Note: the PDK is modified. The flow below ran on IHP SG13G2 with a modified .lib file, in which the cells' delays, pin capacitances and power were randomly rescaled. The results are therefore not those of the original IHP SG13G2. The other PDK files (.lef, .gds, wire RC) are unchanged.

$ cat src/rtl/step_sched_pkg.sv
// Shared encodings for the step scheduler: output phase and FSM state,
// plus the phase advance helper used by the datapath.
package step_sched_pkg;

    typedef enum logic [1:0] {
        ZERO  = 2'b00,
        ONE   = 2'b01,
        TWO   = 2'b10,
        THREE = 2'b11
    } phase_e;

    typedef enum logic [1:0] {
        IDLE = 2'b00,
        RUN  = 2'b01,
        DONE = 2'b10
    } state_e;

    // Two-bit add wraps THREE back to ZERO for free.
    function automatic phase_e phase_inc(input phase_e p);
        logic [1:0] raw;
        raw = 2'(p) + 2'b01;
        return phase_e'(raw);
    endfunction

endpackage

$ cat src/rtl/step_datapath.sv
// Phase counter and shift-pattern register for the step scheduler.
// clear wins over step; both flops hold when neither is asserted.
module step_datapath
    import step_sched_pkg::*;
#(
    parameter int SHIFT_W = 127
) (
    input  logic               clk,
    input  logic               rst_n,
    input  logic               clear,
    input  logic               step,
    output logic [1:0]         phase,
    output logic [SHIFT_W-1:0] shift
);

    phase_e             phase_q, phase_d;
    logic [SHIFT_W-1:0] shift_q, shift_d;

    always_comb begin
        phase_d = phase_q;
        shift_d = shift_q;
        if (clear) begin
            phase_d = ZERO;
            shift_d = '0;
        end else if (step) begin
            phase_d = phase_inc(phase_q);
            shift_d = {shift_q[SHIFT_W-3:0], 2'b11};
        end
    end

    always_ff @(posedge clk) begin
        if (!rst_n) begin
            phase_q <= ZERO;
            shift_q <= '0;
        end else begin
            phase_q <= phase_d;
            shift_q <= shift_d;
        end
    end

    assign phase = phase_q;
    assign shift = shift_q;

endmodule

$ cat src/rtl/step_scheduler.sv
// Step scheduler: accepts a step-count command and issues that many handshaked
// steps. Define STEP_SCHEDULER_STATS_EN to add the saturating step_count port.
//
// state | meaning
// IDLE  | waiting for a command, cmd_ready high
// RUN   | presenting steps, one fires per out_valid && out_ready
// DONE  | one-cycle done pulse, commands refused
module step_scheduler
    import step_sched_pkg::*;
#(
    parameter int SHIFT_W = 127,
    parameter int LEN_W   = 8
) (
    input  logic               clk,
    input  logic               rst_n,
    input  logic               cmd_valid,
    output logic               cmd_ready,
    input  logic [LEN_W-1:0]   cmd_len,
    input  logic               abort,
    output logic               out_valid,
    input  logic               out_ready,
    output logic [1:0]         out_phase,
    output logic [SHIFT_W-1:0] out_shift,
    output logic               busy,
`ifdef STEP_SCHEDULER_STATS_EN
    output logic [15:0]        step_count,
`endif
    output logic               done
);

    state_e           state_q, state_d;
    logic [LEN_W-1:0] remaining_q, remaining_d;
    logic             dp_clear;
    logic             dp_step;

    always_ff @(posedge clk) begin
        if (!rst_n) begin
            state_q     <= IDLE;
            remaining_q <= '0;
        end else begin
            state_q     <= state_d;
            remaining_q <= remaining_d;
        end
    end

    // abort takes priority over a ready consumer, so the aborting cycle never steps.
    always_comb begin
        state_d     = state_q;
        remaining_d = remaining_q;
        dp_clear    = 1'b0;
        dp_step     = 1'b0;
        case (state_q)
            IDLE: begin
                if (cmd_valid) begin
                    if (cmd_len != '0) begin
                        state_d     = RUN;
                        remaining_d = cmd_len;
                        dp_clear    = 1'b1;
                    end else begin
                        state_d = DONE;
                    end
                end
            end
            RUN: begin
                if (abort) begin
                    state_d = DONE;
                end else if (out_ready) begin
                    dp_step     = 1'b1;
                    remaining_d = remaining_q - LEN_W'(1);
                    if (remaining_q == LEN_W'(1)) begin
                        state_d = DONE;
                    end
                end
            end
            DONE:    state_d = IDLE;
            default: state_d = IDLE;
        endcase
    end

    // Outputs are gated by rst_n so the handshake stays quiet while reset is held.
    always_comb begin
        cmd_ready = 1'b0;
        out_valid = 1'b0;
        busy      = 1'b0;
        done      = 1'b0;
        if (rst_n) begin
            cmd_ready = (state_q == IDLE);
            out_valid = (state_q == RUN);
            busy      = (state_q == RUN) || (state_q == DONE);
            done      = (state_q == DONE);
        end
    end

    step_datapath #(
        .SHIFT_W (SHIFT_W)
    ) u_datapath (
        .clk   (clk),
        .rst_n (rst_n),
        .clear (dp_clear),
        .step  (dp_step),
        .phase (out_phase),
        .shift (out_shift)
    );

`ifdef STEP_SCHEDULER_STATS_EN
    logic [15:0] step_count_q, step_count_d;

    always_comb begin
        step_count_d = step_count_q;
        if (dp_step && (step_count_q != 16'hFFFF)) begin
            step_count_d = step_count_q + 16'd1;
        end
    end

    always_ff @(posedge clk) begin
        if (!rst_n) begin
            step_count_q <= '0;
        end else begin
            step_count_q <= step_count_d;
        end
    end

    assign step_count = step_count_q;
`endif

endmodule

$ cat config.mk
export PLATFORM = ihp-sg13g2
export DESIGN_NAME = step_scheduler
export DESIGN_NICKNAME = d
export VERILOG_FILES = /design/src/rtl/step_sched_pkg.sv /design/src/rtl/step_datapath.sv /design/src/rtl/step_scheduler.sv
export SDC_FILE = /design/constraint.sdc
export NUM_CORES = 1
export LEC_CHECK = 0
export ABC_AREA = 1
export BUFFER_PORTS_ARGS = -buffer_cell sg13g2_buf_2
export CAP_MARGIN = 20
export CORE_ASPECT_RATIO = 1.1
export CORE_MARGIN = 30
export CORE_UTILIZATION = 55
export DETAILED_ROUTE_END_ITERATION = 8
export GPL_TIMING_DRIVEN = 1
export HOLD_SLACK_MARGIN = 0.03
export LIB_FILES = /design/modified/sg13g2_stdcell_typ_1p20V_25C.lib
export PLACE_DENSITY = 0.87
export RECOVER_POWER = 50
export SLEW_MARGIN = 20
export SYNTH_ARGS = -nofsm -noshare
export SYNTH_HDL_FRONTEND = slang
export SYNTH_HIERARCHICAL = 1
export SYNTH_SLANG_ARGS = --single-unit
$ cat constraint.sdc
create_clock -name clk -period 3.4 [get_ports clk]
set_input_delay 0.34 -clock clk [delete_from_list [all_inputs] [get_ports clk]]
set_output_delay 0.34 -clock clk [all_outputs]
set_load 0.01 [all_outputs]
$ cat ihp-sg13g2_excerpts/config.mk
# Some lines of ihp-sg13g2/config.mk
# The design's config.mk overrides what is set with ?=.
export DONT_USE_CELLS += \
sg13g2_lgcp_1 \
sg13g2_sighold \
sg13g2_slgcp_1 \
sg13g2_dfrbp_2
export CORE_MARGIN ?= 17.5
export PLACE_DENSITY ?= 0.65
export MIN_ROUTING_LAYER    ?= Metal2
export MAX_ROUTING_LAYER    ?= Metal5
$ cat ihp-sg13g2_excerpts/tech.lef
# Some lines of ihp-sg13g2/lef/sg13g2_tech.lef
LAYER Metal2
  TYPE ROUTING ;
  DIRECTION VERTICAL ;
  PITCH 0.48 ;
  WIDTH 0.20 ;
END Metal2
LAYER Metal3
  TYPE ROUTING ;
  DIRECTION HORIZONTAL ;
  PITCH 0.42 ;
  WIDTH 0.20 ;
END Metal3
LAYER Metal4
  TYPE ROUTING ;
  DIRECTION VERTICAL ;
  PITCH 0.48 ;
  WIDTH 0.20 ;
END Metal4
LAYER Metal5
  TYPE ROUTING ;
  DIRECTION HORIZONTAL ;
  PITCH 0.42 ;
  WIDTH 0.20 ;
END Metal5
# Some lines of ihp-sg13g2/lef/sg13g2_stdcell.lef
SITE CoreSite
  CLASS CORE ;
  SIZE 0.48 BY 3.78 ;
END CoreSite
$ cat ihp-sg13g2_excerpts/setRC.tcl
# Some lines of ihp-sg13g2/setRC.tcl
# kohm/um and pF/um, for estimates until the routed wires are extracted.
set_layer_rc -layer Metal2 -resistance 2.53519E-03 -capacitance 1.69121E-04
set_layer_rc -layer Metal3 -resistance 1.54329E-03 -capacitance 1.82832E-04
set_layer_rc -layer Metal4 -resistance 6.31424E-04 -capacitance 1.66454E-04
set_layer_rc -layer Metal5 -resistance 6.84051E-04 -capacitance 8.57431E-05
set_wire_rc -signal -resistance 2.07259E-03 -capacitance 1.73072E-04
set_wire_rc -clock -resistance 2.48603E-03 -capacitance 1.44812E-04
$ cat ihp-sg13g2_excerpts/modified/cells.lib
/* modified .lib: these are not the original PDK's values */
/* Excerpt of the modified library that the flow read. It holds, for a selection of cell families,
   the type with the most total area after synthesis of run 1. It also covers part of the worst
   setup path after layout of run 1. Delay tables are given for some arcs of that path, cut to the
   rows and columns near its slews and loads. Where several tables fit an arc's edges, the slowest
   sets its delay; tables that set no delay on this path are left out. Further tables are examples,
   with their first few index points only. Other cells, attributes and tables are omitted. */
/* /design/modified/sg13g2_stdcell_typ_1p20V_25C.lib (modified) */
library (sg13g2_stdcell_typ_1p20V_25C) {
  delay_model : table_lookup;
  capacitive_load_unit (1,pf);
  leakage_power_unit : "1pW";
  time_unit : "1ns";
  voltage_unit : "1V";
  nom_voltage : 1.2;
  power_lut_template (POWER_7x7ds1) {
    variable_1 : input_transition_time;
    variable_2 : total_output_net_capacitance;
  }
  lu_table_template (TIMING_DELAY_7x7ds1) {
    variable_1 : input_net_transition;
    variable_2 : total_output_net_capacitance;
  }
  power_lut_template (passive_POWER_7x1ds1) {
    variable_1 : input_transition_time;
  }
  cell (sg13g2_a21oi_1) {
    area : 9.072;
    cell_leakage_power : 58.3833;
    pin (Y) {
      direction : "output";
      function : "!((A1*A2)+B1)";
      max_capacitance : 0.3;
      timing () {
        related_pin : "B1";
        timing_sense : negative_unate;
        timing_type : combinational;
        when : "(A1 * !A2)";
        cell_fall (TIMING_DELAY_7x7ds1) {
          index_1 ("0.0966, 0.174, 0.3294");
          index_2 ("0.001, 0.0234");
          values ( \
            "0.058144, 0.15909", \
            "0.073448, 0.204625", \
            "0.093144, 0.272918" \
          );
        }
      }
      internal_power () {
        related_pin : "B1";
        rise_power (POWER_7x7ds1) {
          index_1 ("0.0186, 0.0966");
          index_2 ("0.001, 0.0234");
          values ( \
            "0.00266778, 0.00320006", \
            "0.00259707, 0.00290401" \
          );
        }
      }
    }
    pin (A1) {
      direction : "input";
      capacitance : 0.00271253;
    }
    pin (A2) {
      direction : "input";
      capacitance : 0.00274454;
    }
    pin (B1) {
      direction : "input";
      capacitance : 0.00259046;
    }
  }
  cell (sg13g2_buf_1) {
    area : 7.2576;
    cell_leakage_power : 99.2853;
    pin (X) {
      direction : "output";
      function : "A";
      max_capacitance : 0.3;
      timing () {
        related_pin : "A";
        timing_sense : positive_unate;
        timing_type : combinational;
        cell_rise (TIMING_DELAY_7x7ds1) {
          index_1 ("0.0186, 0.0966, 0.174, 0.3294");
          index_2 ("0.0234, 0.039");
          values ( \
            "0.18681, 0.257403", \
            "0.241749, 0.312457", \
            "0.276662, 0.347236", \
            "0.32838, 0.398821" \
          );
        }
      }
    }
    pin (A) {
      direction : "input";
      capacitance : 0.00208232;
    }
  }
  cell (sg13g2_dfrbpq_1) {
    area : 48.9888;
    cell_leakage_power : 239.943;
    pin (Q) {
      direction : "output";
      function : "IQ";
      max_capacitance : 0.3;
      timing () {
        related_pin : "CLK";
        timing_sense : non_unate;
        timing_type : rising_edge;
        cell_fall (TIMING_DELAY_7x7ds1) {
          index_1 ("0.0186, 0.0966, 0.174");
          index_2 ("0.001, 0.0234");
          values ( \
            "0.171256, 0.232121", \
            "0.213002, 0.274007", \
            "0.241066, 0.302039" \
          );
        }
      }
    }
    pin (CLK) {
      direction : "input";
      capacitance : 0.00238192;
      internal_power () {
        rise_power (passive_POWER_7x1ds1) {
          index_1 ("0.0186, 0.0966, 0.174");
          values ( \
            "0.00961072, 0.00927463, 0.0092976" \
          );
        }
      }
    }
    pin (D) {
      direction : "input";
      capacitance : 0.00122087;
    }
    pin (RESET_B) {
      direction : "input";
      capacitance : 0.00437453;
    }
    ff (IQ,IQN) {
      clear : "RESET_B'";
      clocked_on : "CLK";
      next_state : "D";
    }
  }
  cell (sg13g2_inv_1) {
    area : 5.4432;
    cell_leakage_power : 41.5821;
    pin (Y) {
      direction : "output";
      function : "!(A)";
      max_capacitance : 0.3;
      timing () {
        related_pin : "A";
        timing_sense : negative_unate;
        timing_type : combinational;
        cell_rise (TIMING_DELAY_7x7ds1) {
          index_1 ("0.0186, 0.0966, 0.174");
          index_2 ("0.001, 0.0234, 0.039");
          values ( \
            "0.0263228, 0.108668, 0.164015", \
            "0.0509868, 0.163045, 0.220598", \
            "0.0633079, 0.206118, 0.270383" \
          );
        }
      }
    }
    pin (A) {
      direction : "input";
      capacitance : 0.00349829;
    }
  }
  cell (sg13g2_nand2_1) {
    area : 7.2576;
    cell_leakage_power : 69.0588;
    pin (Y) {
      direction : "output";
      function : "!(A*B)";
      max_capacitance : 0.3;
      internal_power () {
        related_pin : "B";
        rise_power (POWER_7x7ds1) {
          index_1 ("0.0186, 0.0966");
          index_2 ("0.001, 0.0234, 0.039");
          values ( \
            "0.00203324, 0.00218702, 0.0021613", \
            "0.00187423, 0.00204513, 0.00205055" \
          );
        }
      }
    }
    pin (A) {
      direction : "input";
      capacitance : 0.00236646;
    }
    pin (B) {
      direction : "input";
      capacitance : 0.00244206;
    }
  }
  cell (sg13g2_nand2b_1) {
    area : 9.072;
    pin (Y) {
      direction : "output";
      function : "!(!A_N*B)";
      max_capacitance : 0.3;
      timing () {
        related_pin : "A_N";
        timing_sense : positive_unate;
        timing_type : combinational;
        cell_rise (TIMING_DELAY_7x7ds1) {
          index_1 ("0.0186, 0.0966, 0.174");
          index_2 ("0.0234, 0.039");
          values ( \
            "0.193979, 0.265789", \
            "0.24995, 0.322068", \
            "0.285653, 0.357657" \
          );
        }
      }
    }
    pin (A_N) {
      direction : "input";
      capacitance : 0.00183859;
    }
    pin (B) {
      direction : "input";
      capacitance : 0.0024808;
    }
  }
  cell (sg13g2_nor2_1) {
    area : 7.2576;
    cell_leakage_power : 56.388;
    pin (Y) {
      direction : "output";
      function : "!(A+B)";
      max_capacitance : 0.3;
      timing () {
        related_pin : "B";
        timing_sense : negative_unate;
        timing_type : combinational;
        cell_rise (TIMING_DELAY_7x7ds1) {
          index_1 ("0.0186, 0.0966");
          index_2 ("0.001, 0.0234");
          values ( \
            "0.0474946, 0.224965", \
            "0.0781465, 0.272272" \
          );
        }
      }
    }
    pin (A) {
      direction : "input";
      capacitance : 0.00270621;
    }
    pin (B) {
      direction : "input";
      capacitance : 0.00259796;
    }
  }
  cell (sg13g2_o21ai_1) {
    area : 9.072;
    cell_leakage_power : 110.177;
    pin (Y) {
      direction : "output";
      function : "!((A1+A2)*B1)";
      max_capacitance : 0.3;
      timing () {
        related_pin : "A1";
        timing_sense : negative_unate;
        timing_type : combinational;
        cell_rise (TIMING_DELAY_7x7ds1) {
          index_1 ("0.0186, 0.0966");
          index_2 ("0.001, 0.0234, 0.039");
          values ( \
            "0.098257, 0.328732, 0.486546", \
            "0.140162, 0.376367, 0.534598" \
          );
        }
      }
    }
    pin (A1) {
      direction : "input";
      capacitance : 0.00316926;
    }
    pin (A2) {
      direction : "input";
      capacitance : 0.00314016;
    }
    pin (B1) {
      direction : "input";
      capacitance : 0.00301705;
    }
  }
  cell (sg13g2_tiehi) {
    area : 7.2576;
    cell_leakage_power : 42.9689;
    pin (L_HI) {
      direction : "output";
      function : "1";
    }
  }
  cell (sg13g2_xnor2_1) {
    area : 14.5152;
    cell_leakage_power : 136.337;
    pin (Y) {
      direction : "output";
      function : "!(A^B)";
      max_capacitance : 0.3;
      timing () {
        related_pin : "A";
        timing_sense : non_unate;
        timing_type : combinational;
        cell_rise (TIMING_DELAY_7x7ds1) {
          index_1 ("0.0186, 0.0966, 0.174");
          index_2 ("0.001, 0.0234, 0.039");
          values ( \
            "0.0533082, 0.182687, 0.27082", \
            "0.080299, 0.214211, 0.302701", \
            "0.0970663, 0.24144, 0.330694" \
          );
        }
      }
    }
    pin (A) {
      direction : "input";
      capacitance : 0.00607153;
    }
    pin (B) {
      direction : "input";
      capacitance : 0.00549537;
    }
  }
}
(results with the modified .lib)
* Word-level counts from Yosys, hierarchy flattened
Index checks and enable logic that the tools add are counted.
** Cells by class
- Bitwise gates (word level) :: 1
- Multipliers :: 0
- Muxes and demuxes :: 21
- Reductions and logical operators :: 7
- $add $sub $neg :: 2
- Shift-type cells :: 0
- $lt $le $gt $ge :: 0
- Equal/unequal tests :: 9
- Div/mod/pow operators :: 0
** Operator list (count)
- 8-bit two-way mux :: 4
- 8-bit one-hot mux with 2 select lines :: 1
- 1-bit two-way mux :: 10
- 2-bit two-way mux :: 5
- 8-bit by 1-bit equality test with 1-bit output, second input constant :: 1
- 2-bit inequality test, second input constant :: 4
- 8-bit nonzero test :: 1
- 8-bit by 1-bit subtractor with 8-bit output, second input constant :: 1
- 3-bit inequality test, second input constant :: 2
- 5-bit AND reduction :: 1
- 2-bit one-hot mux with 2 select lines :: 1
- 3-bit AND reduction :: 1
- 2-bit by 1-bit adder with 2-bit output, second input constant :: 1
- 2-bit by 1-bit equality test with 1-bit output, second input constant :: 1
- 2-bit equality test, second input constant :: 1
- 2-bit logical NOT :: 1
- 2-bit nonzero test :: 1
- 2-bit OR reduction :: 1
- 1-bit logical OR :: 1
- 1-bit NOT :: 1
** Word-level totals
- Memories kept :: 0
- Bits in read-only memories :: 0
- Output and inout port bits :: 133
- Flip-flop bits (word level) :: 139
- Bits in latches :: 0
- Word-level logic and storage cells :: 44
- Memory bits (writable) :: 0
- Input bits :: 13

* Depth between registers and ports, before layout
Gate-level depths: netlist of run 1.
- Depth after elaboration :: 5
- Gate-level depth with buffers :: 10
- Mapped depth without buffers :: 10

* Modules after synthesis
The synthesis of run 1 kept the hierarchy.
** By module, submodules not included
- step_datapath :: times used 1, seq. area each 3233.3 um^2, cells each 350, area an instance 5611.9 um^2
- step_scheduler :: times used 1, seq. area each 489.9 um^2, cells each 114, area an instance 1340.8 um^2

* Worst setup path before layout of run 1
OpenSTA, ideal clock, no wires.
- Path kind :: input -> register
- Start point :: in cmd_len[0]
- End point :: reg u_datapath.shift_q[102], in the netlist u_datapath/shift[102]
- Path slack :: 1895 ps
- Arrival time :: 1364 ps
- Setup time :: 141 ps
- Required time :: 3259 ps
- Stages :: 9
- Path buffers :: 2
- Cells stage by stage :: nor2_1 nand2_1 nor2_1 nor2b_1 nor2b_1 nand2b_1 buf_4 buf_8 a21oi_1
** On the way
- Longest elaborated chain between the ends :: 5
** RTL lines
- start: declaration :: RTL line step_scheduler.sv:18 : input logic [LEN_W-1:0] cmd_len,
- 8-bit nonzero test :: RTL line step_scheduler.sv:55 : if (cmd_len != '0) begin
- 1-bit two-way mux :: RTL line step_scheduler.sv:55
- 1-bit two-way mux :: RTL line step_scheduler.sv:54 : if (cmd_valid) begin
- 1-bit two-way mux :: RTL line step_scheduler.sv:52 : case (state_q)
- net dp_clear :: RTL line step_scheduler.sv:33 : logic dp_clear;
- 2-bit OR reduction (no line)
- end signal: assignment :: RTL line step_datapath.sv:37 : shift_q <= shift_d;
- end: declaration :: RTL line step_datapath.sv:17 : logic [SHIFT_W-1:0] shift_q, shift_d;
The timed path passes the listed nets, and every way through them passes these cells.
A chain may end at the register's enable or synchronous reset.

* Final worst setup path of run 1
- Start point :: reg state_q[1]
- End point :: reg u_datapath.shift_q[57], in the netlist u_datapath/shift[57]
** On the way
- Longest elaborated chain between the ends :: 3
- Elaborated cells on any way between the ends :: 5
- Classes of those cells :: 1 x eq/ne; 2 x mux; 2 x reduce/logical
** RTL lines
- start: declaration :: RTL line step_scheduler.sv:31 : state_e state_q, state_d;
- start signal: assignment :: RTL line step_scheduler.sv:41 : state_q <= state_d;
- 2-bit logical NOT :: RTL line step_scheduler.sv:52
- 1-bit two-way mux :: RTL line step_scheduler.sv:52
- net dp_clear :: RTL line step_scheduler.sv:33
- 2-bit OR reduction (no line)
The timed path passes the listed nets, and every way through them passes these cells.

* Cells and area after synthesis of run 1, for the excerpt's cell types
** Cells by type
- dfrbpq_1 :: count 76, area 3723.1 um^2
- nand2_1 :: count 135, area 979.8 um^2
- a21oi_1 :: count 73, area 662.3 um^2
- buf_1 :: count 67, area 486.3 um^2
- nor2_1 :: count 33, area 239.5 um^2
- inv_1 :: count 14, area 76.2 um^2
- xnor2_1 :: count 3, area 43.5 um^2
- o21ai_1 :: count 2, area 18.1 um^2
- tiehi :: count 2, area 14.5 um^2
- nand2b_1 :: count 1, area 9.1 um^2
- other types (14) :: count 58, area 700.3 um^2
- total :: count 464, area 6952.7 um^2

* Worst setup path after layout of run 1, arc by arc
With extracted wires. A load is pins plus wire; the timer also models wire resistance, so a delay can differ from the table's value at that load.
** Launch
- Path kind :: register -> register
- Clock arrival at the launching flip-flop :: 0.5524 ns
** Arcs
- dfrbpq_1 :: pins CLK -> Q, transitions rise -> fall, input wire delay 0.0000 ns, slew at the input 0.0572 ns, fanout 5, load capacitance 0.0221 pF, arc delay 0.2491 ns, arrival at the output 0.8016 ns
- nor2_1 :: pins B -> Y, transitions fall -> rise, input wire delay 0.0004 ns, slew at the input 0.0838 ns, fanout 2, load capacitance 0.0064 pF, arc delay 0.1196 ns, arrival at the output 0.9215 ns
- nor2b_1 :: pins B_N -> Y, transitions rise -> rise, input wire delay 0.0000 ns, slew at the input 0.1061 ns, fanout 3, load capacitance 0.0106 pF, arc delay 0.2204 ns, arrival at the output 1.1420 ns
- nor2b_1 :: pins B_N -> Y, transitions rise -> rise, input wire delay 0.0001 ns, slew at the input 0.1399 ns, fanout 2, load capacitance 0.0060 pF, arc delay 0.1970 ns, arrival at the output 1.3390 ns
- nand2b_1 :: pins A_N -> Y, transitions rise -> rise, input wire delay 0.0000 ns, slew at the input 0.0958 ns, fanout 7, load capacitance 0.0310 pF, arc delay 0.2840 ns, arrival at the output 1.6231 ns
- buf_1 :: pins A -> X, transitions rise -> rise, input wire delay 0.0005 ns, slew at the input 0.2272 ns, fanout 6, load capacitance 0.0243 pF, arc delay 0.2980 ns, arrival at the output 1.9215 ns
- buf_1 :: pins A -> X, transitions rise -> rise, input wire delay 0.0006 ns, slew at the input 0.1720 ns, fanout 8, load capacitance 0.0323 pF, arc delay 0.3157 ns, arrival at the output 2.2378 ns
- buf_1 :: pins A -> X, transitions rise -> rise, input wire delay 0.0004 ns, slew at the input 0.2232 ns, fanout 8, load capacitance 0.0302 pF, arc delay 0.3235 ns, arrival at the output 2.5617 ns
- a21oi_1 :: pins B1 -> Y, transitions rise -> fall, input wire delay 0.0002 ns, slew at the input 0.2100 ns, fanout 1, load capacitance 0.0048 pF, arc delay 0.1024 ns, arrival at the output 2.6642 ns
** At the end point
- Arrival time :: 2.6643 ns
- Required time :: 3.8079 ns
- Path slack :: 1.1436 ns

(results with the modified .lib)
==> run metrics, run 1 <==
1st-iter DRT viols=216; HPWL Detailed=13800 um; Power, Total=1.68 mW; row cnt=31; postcts setup bufs=0; post-route ant nets=0; max-slew headroom at the worst pin=88.1%; number of H-tree levels=4; Die ar.=29700 um2; Hold EP=state_q[1]; Final Util=67.9%; largest net degree at the start of global routing=17; initial antenna violation count=0; leakage dissipation=206 nW; post-layout min period=2260 ps; Setup crit start kind=register; critical path class=register to register; CTS resizes=0; setup_tns=0 ps; Final Hold Viols=0; ratio of cells with drive above 1 in the final layout=11.1%; Starting Density=55.7%; CP cell instances=nor2_1 > nor2b_1 > nor2b_1 > nand2b_1 > buf_1 > buf_1 > buf_1 > a21oi_1; IO Pins=146; Final Net Count=662; pins over their fanout limit=1; Area Overhead vs Synth=21.9%; failing checks=fanout limit; area post-placement=8240 um2; Synth cell types=24; Finished Cell Area=8480 um2; Worst path top cell family by delay=buffers and inverters; max-cap violation count=0; slowest stage delay, CP=320 ps; mean post-synth cell area=15.0 um2; worst-case clock buffer depth=2; Slew Viols, Final=0; DRC viols=0; Worst Path Max Fanout=8; Setup violations, final=0; Pre-Repair DR Iteration Count=4; Synth Cell Area=6950 um2; Cells on Worst Hold Path=3; PortBufs=145; via count=3412; PD cells=198 nW/um2; Mapped Cells=464; CTS tree=done; most frequent cell on the critical path=buf_1; CTS root buffer=buf_4; r2r setup slk=1140 ps; Buffers & Inverters on Critical Path=3; Num CTS Buffers=17; Hold Startpoint=rst_n; CP startpoint=state_q[1]; RSZ-0062 raised after global routing=false; flop and latch count out of synthesis=76; clock skew=4.39 ps; Vias/cell=5.24; CP endpoint kind=register; die extent in y=178 um; Final period util=66.4%; CP max-delay cell=buf_1; first-pass GRT wire length=23900 um; Worst EP arrival=2660 ps; worst r2r path cells=8; number of global-route vias before repair=3308; Worst R2R End=u_datapath/shift[57]; Synth Warn #=4; Worst Path Required=3810 ps; fmax=443 MHz; maximum VDD drop=0.00206 V; Clk pin slew, worst setup/hold paths=60 ps; gr usage total=7.29%; total gr overflow=0; register area share after synthesis=53.5%; RR Startpoint=state_q[1]; Die W=167 um; n_diodes=0; total routed wirelength=16200 um; worst skew pair latency=560 ps; drt wl/cell=24.9 um; RD Place Congestion=0.605; Slew @ Worst Pin=300 ps; # Taps=0; outcome=finished with violations; core area=12500 um2; Hold Buf Count CTS=0; Hold WC Path Type=input pin to register; CTS sink cnt=76
area by class of cell:
class / count / area [um2]
Tie cell: 76 / 552
Sequential cell: 76 / 3720
Fill cell: 650 / 4010
Timing Repair Buffer: 178 / 1370
Clock buffer: 21 / 428
Multi-Input combinational cell: 283 / 2300
Inverter: 17 / 105
placed cells by master, fill, tap and decap left out, types with 2 or more instances in the layout:
cell type / synthesis / final
buf_8: 10 / 16
a21oi_1: 73 / 73
nand3_1: 3 / 3
inv_1: 14 / 14
dfrbpq_1: 76 / 76
nor2b_1: 10 / 10
nand2_1: 135 / 135
buf_2: 8 / 47
tiehi: 2 / 76
buf_1: 67 / 135
nor4_1: 2 / 2
nor2_1: 33 / 33
a22oi_1: 2 / 2
nor2_2: 3 / 3
o21ai_1: 2 / 2
inv_4: 2 / 2
nor3_1: 13 / 13
xnor2_1: 3 / 3
worst reg2reg max path, stage delays in order, from the launching register on:
cell and delay [ps]:
dfrbpq_1 250, nor2_1 120, nor2b_1 220, nor2b_1 200
nand2b_1 280, buf_1 300, buf_1 320, buf_1 320
a21oi_1 100
cells in the mapped netlist (all sizes together):
cell type | instances | area share, %
a21oi | 73 | 9.5
a22oi | 2 | 0.31
buf | 86 | 12
dfrbpq | 76 | 54
inv | 17 | 1.5
nand2 | 136 | 14
nand2b | 1 | 0.13
nand3 | 3 | 0.39
nand3b | 1 | 0.18
nor2 | 36 | 3.9
nor2b | 11 | 1.5
nor3 | 13 | 1.7
nor4 | 2 | 0.31
o21ai | 2 | 0.26
tiehi | 2 | 0.21
xnor2 | 3 | 0.63
per-stage QoR:
stage / setup slack [ps] / hold WS (ps) / instances
5_1_grt: 940 / 74.3 / 651
4_1_cts: 1140 / 77.4 / 651
6_report: 1140 / 100 / 651
2_1_floorplan: 1890 / 321 / 538
3_5_place_dp: 968 / 370 / 630
3_3_place_gp: 1110 / 350 / 630
metal layers:
metal	track usage (%)	wire length, um	vias to the layer above
Metal1	-	-	1771
Metal2	19.5	8870	1524
Metal3	10.7	6830	117
Metal4	0	506	0
Metal5	0	0	-
worst max path at each step:
| stage | depth (start not counted) | to | slack, ps |
|---|---|---|---|
| 4_1_cts | 8 | u_datapath/shift[57] | 1140 |
| 3_5_place_dp | 11 | u_datapath/shift[57] | 970 |
| 2_1_floorplan | 9 | u_datapath/shift[102] | 1890 |
| 6_report | 8 | u_datapath/shift[57] | 1140 |
| 5_1_grt | 8 | u_datapath/shift[57] | 940 |
| 3_3_place_gp | 11 | u_datapath/shift[59] | 1110 |
kinds of logic (layout without fill, tap and decap cells):
logic type	Yosys count	count (layout)	synth area share (%)
compound gates	77	77	10.1
xor+xnor	3	3	0.626
buf+inv	103	216	13.2
flops	76	76	53.5
other cells	2	76	0.209
simple gates	203	203	22.4
flip-flops by register name (all words and copies together) (netlist names):
name	count
state_q	2
u_datapath/shift	64
remaining_q	8
u_datapath/phase	2
power breakdown:
part	total, mW	internal, mW	switching, mW
clock network	0.502	0.300	0.202
logic	0.109	0.0357	0.0730
registers	1.07	1.06	0.00906
(Power assumes the default switching activity.)
==> run 2, diff against run 1 <==
CORE_UTILIZATION = 51   (was 55)
PLACE_DENSITY = 0.82   (was 0.87)
clock period = 2.2 ns   (was 3.4 ns; I/O delays follow)
(results with the modified .lib)
==> run 2 against run 1 <==
The run still ends with fanout limit unresolved. Combinational power up 61%. Global-route usage decreased by 0.25 points. Critical path depth is 1 lower. Wire length up 1.6%. Die area up 5.1%. Fmax is 13% higher. Design area is 1.4% higher. Clock skew is 0.88 ps lower. Register-to-register slack worse by 940 ps. Sequential power grew 54%. Non-clock buffer count grew 8. Sequential cell count stayed put.
==> run metrics, run 2 (same netlist as run 1, synthesis figures left out) <==
pins over their fanout limit=1; Hold WC Path Type=input pin to register; CTS root buffer=buf_4; Buffers & Inverters on Critical Path=2; postcts setup bufs=0; initial antenna violation count=0; r2r setup slk=200 ps; CP max-delay cell=buf_1; total gr overflow=0; outcome=finished with violations; commonest non-fill, non-tap cell in the layout=buf_1; clock skew=3.50 ps; largest net degree at the start of global routing=17; CP endpoint kind=register; CTS sink cnt=76; # fillers=778; # Taps=0; Final period util=90.8%; RR Startpoint=state_q[0]; worst skew pair latency=560 ps; slowest stage delay, CP=330 ps; Worst path top cell family by delay=simple AND/OR/NAND/NOR gates; core area=13400 um2; Setup violations, final=0; max-cap violation count=0; Slew @ Worst Pin=294 ps; Die W=171 um; Slew Viols, Final=0; drt wl/cell=25.0 um; gr usage total=7.04%; setup_tns=0 ps; worst r2r path cells=7; Sequential Power Share=63.1%; worst-case clock buffer depth=2; Num CTS Buffers=17; GRT Max-Usage Layer=Metal2; HPWL Detailed=13800 um; Cells on Worst Hold Path=5; Largest register FFs=64; total routed wirelength=16500 um; number of H-tree levels=4; Power, Total=2.62 mW; cell count along the critical path=7; RD Place Congestion=0.579; PortBufs=145; Clk pin slew, worst setup/hold paths=60 ps; via count=3368; Starting Density=51.8%; Vias/cell=5.11; post-route ant nets=0; combinational power share=6.7%; leakage dissipation=236 nW; CTS tree=done; DRC viols=0; row cnt=32; maximum VDD drop=0.00472 V; Hold EP=state_q[0]; Hold Startpoint=cmd_valid; post-layout min period=2000 ps; Net Sw Power=0.455 mW; Final Hold Viols=0; 1st-iter DRT viols=228; PD cells=304 nW/um2; GRT Metal2 Usage=18.6%; Final Net Count=670; Worst Path Required=2620 ps; Worst R2R End=u_datapath/shift[25]; fmax=501 MHz; Clk pwr share=30.2%; CP cell instances=nor2_1 > nor2b_1 > nor2b_1 > nand2b_1 > buf_1 > buf_1 > a21oi_1; n_diodes=0; IO Pins=146; Metal3 usage=10.2%; Die ar.=31300 um2; Setup crit start kind=register; most used cells in the layout excluding fill and tap cells=buf_1, nand2_1, dfrbpq_1, tiehi, a21oi_1; max-slew headroom at the worst pin=88.3%; Worst EP arrival=2410 ps; die extent in y=182 um; Area Overhead vs Synth=23.7%; Internal Pwr Total=2.16 mW; Sw Share=17.4%; number of global-route vias before repair=3262; RSZ-0062 raised after global routing=false; Worst Path Max Fanout=7; Pre-Repair DR Iteration Count=4; GRT Metal4 Usage=0.142%; first-pass GRT wire length=24100 um; critical path class=register to register; ratio of cells with drive above 1 in the final layout=12.1%; failing checks=fanout limit
-- run 2: changes by cell type in the layout (fill, tap and decap cells not counted) --
cell	before	now
buf_8	16	18
nand2_1	135	134
buf_2	47	51
inv_2	1	2
inv_1	14	13
nand2_2	1	2
dlygate4sd3_1	0	2
-- run 2: metal layers --
metal   vias to the layer above  wire (um)
Metal1                     1788          -
Metal2                     1532       9220
Metal3                       48       6940
Metal4                        0        302
Metal5                        -          0
-- run 2: final cells by class --
cell class              count  area [um2]  area share [%]
tie cells                  76         552            6.41
clock buffers              21         428            4.98
flip-flops and latches     76        3720            43.3
inverters                  17         107            1.24
repair buffers            186        1490            17.3
multi-input cells         283        2300            26.8
-- run 2: how the worst max path moves through the flow --
stage	from	endpoint
3_5_place_dp	cmd_len[4]	u_datapath/shift[25]
2_1_floorplan	state_q[0]	u_datapath/shift[102]
3_3_place_gp	cmd_len[4]	u_datapath/shift[114]
4_1_cts	state_q[1]	busy
5_1_grt	state_q[0]	u_datapath/shift[112]
6_report	state_q[0]	u_datapath/shift[25]
-- run 2: per-stage QoR --
stage	instances	hold WS, ps	setup slack, ps	utilization (%)	area [um2]
3_3_place_gp	636	342	226	62.0	8320
3_5_place_dp	636	372	142	62.0	8320
2_1_floorplan	538	321	737	-	7490
5_1_grt	659	48.3	18.5	64.1	8600
4_1_cts	659	36.5	172	65.5	8780
6_report	659	68.4	202	64.1	8600
-- run 2: what timing repair did --
item / in CTS / in global routing
hold endpoints to repair: 2 / 0
setup endpoints to repair: 0 / 1
gates resized for setup: 0 / 2
hold buffers: 2 / 0
-- run 2: power groups by stage --
stage	logic, mW	registers [mW]	clock network [mW]
4_1_cts	0.171	1.65	0.810
3_3_place_gp	0.162	1.68	0
6_report	0.175	1.65	0.791
2_1_floorplan	0.134	1.68	0
5_1_grt	0.197	1.65	0.867
3_5_place_dp	0.168	1.68	0
-- run 2: tightest hold or removal path: cells and delay by family --
kind / cells / cell delay [ps]
AND/OR/NAND/NOR: 3 / 210
buffers and inverters: 2 / 150
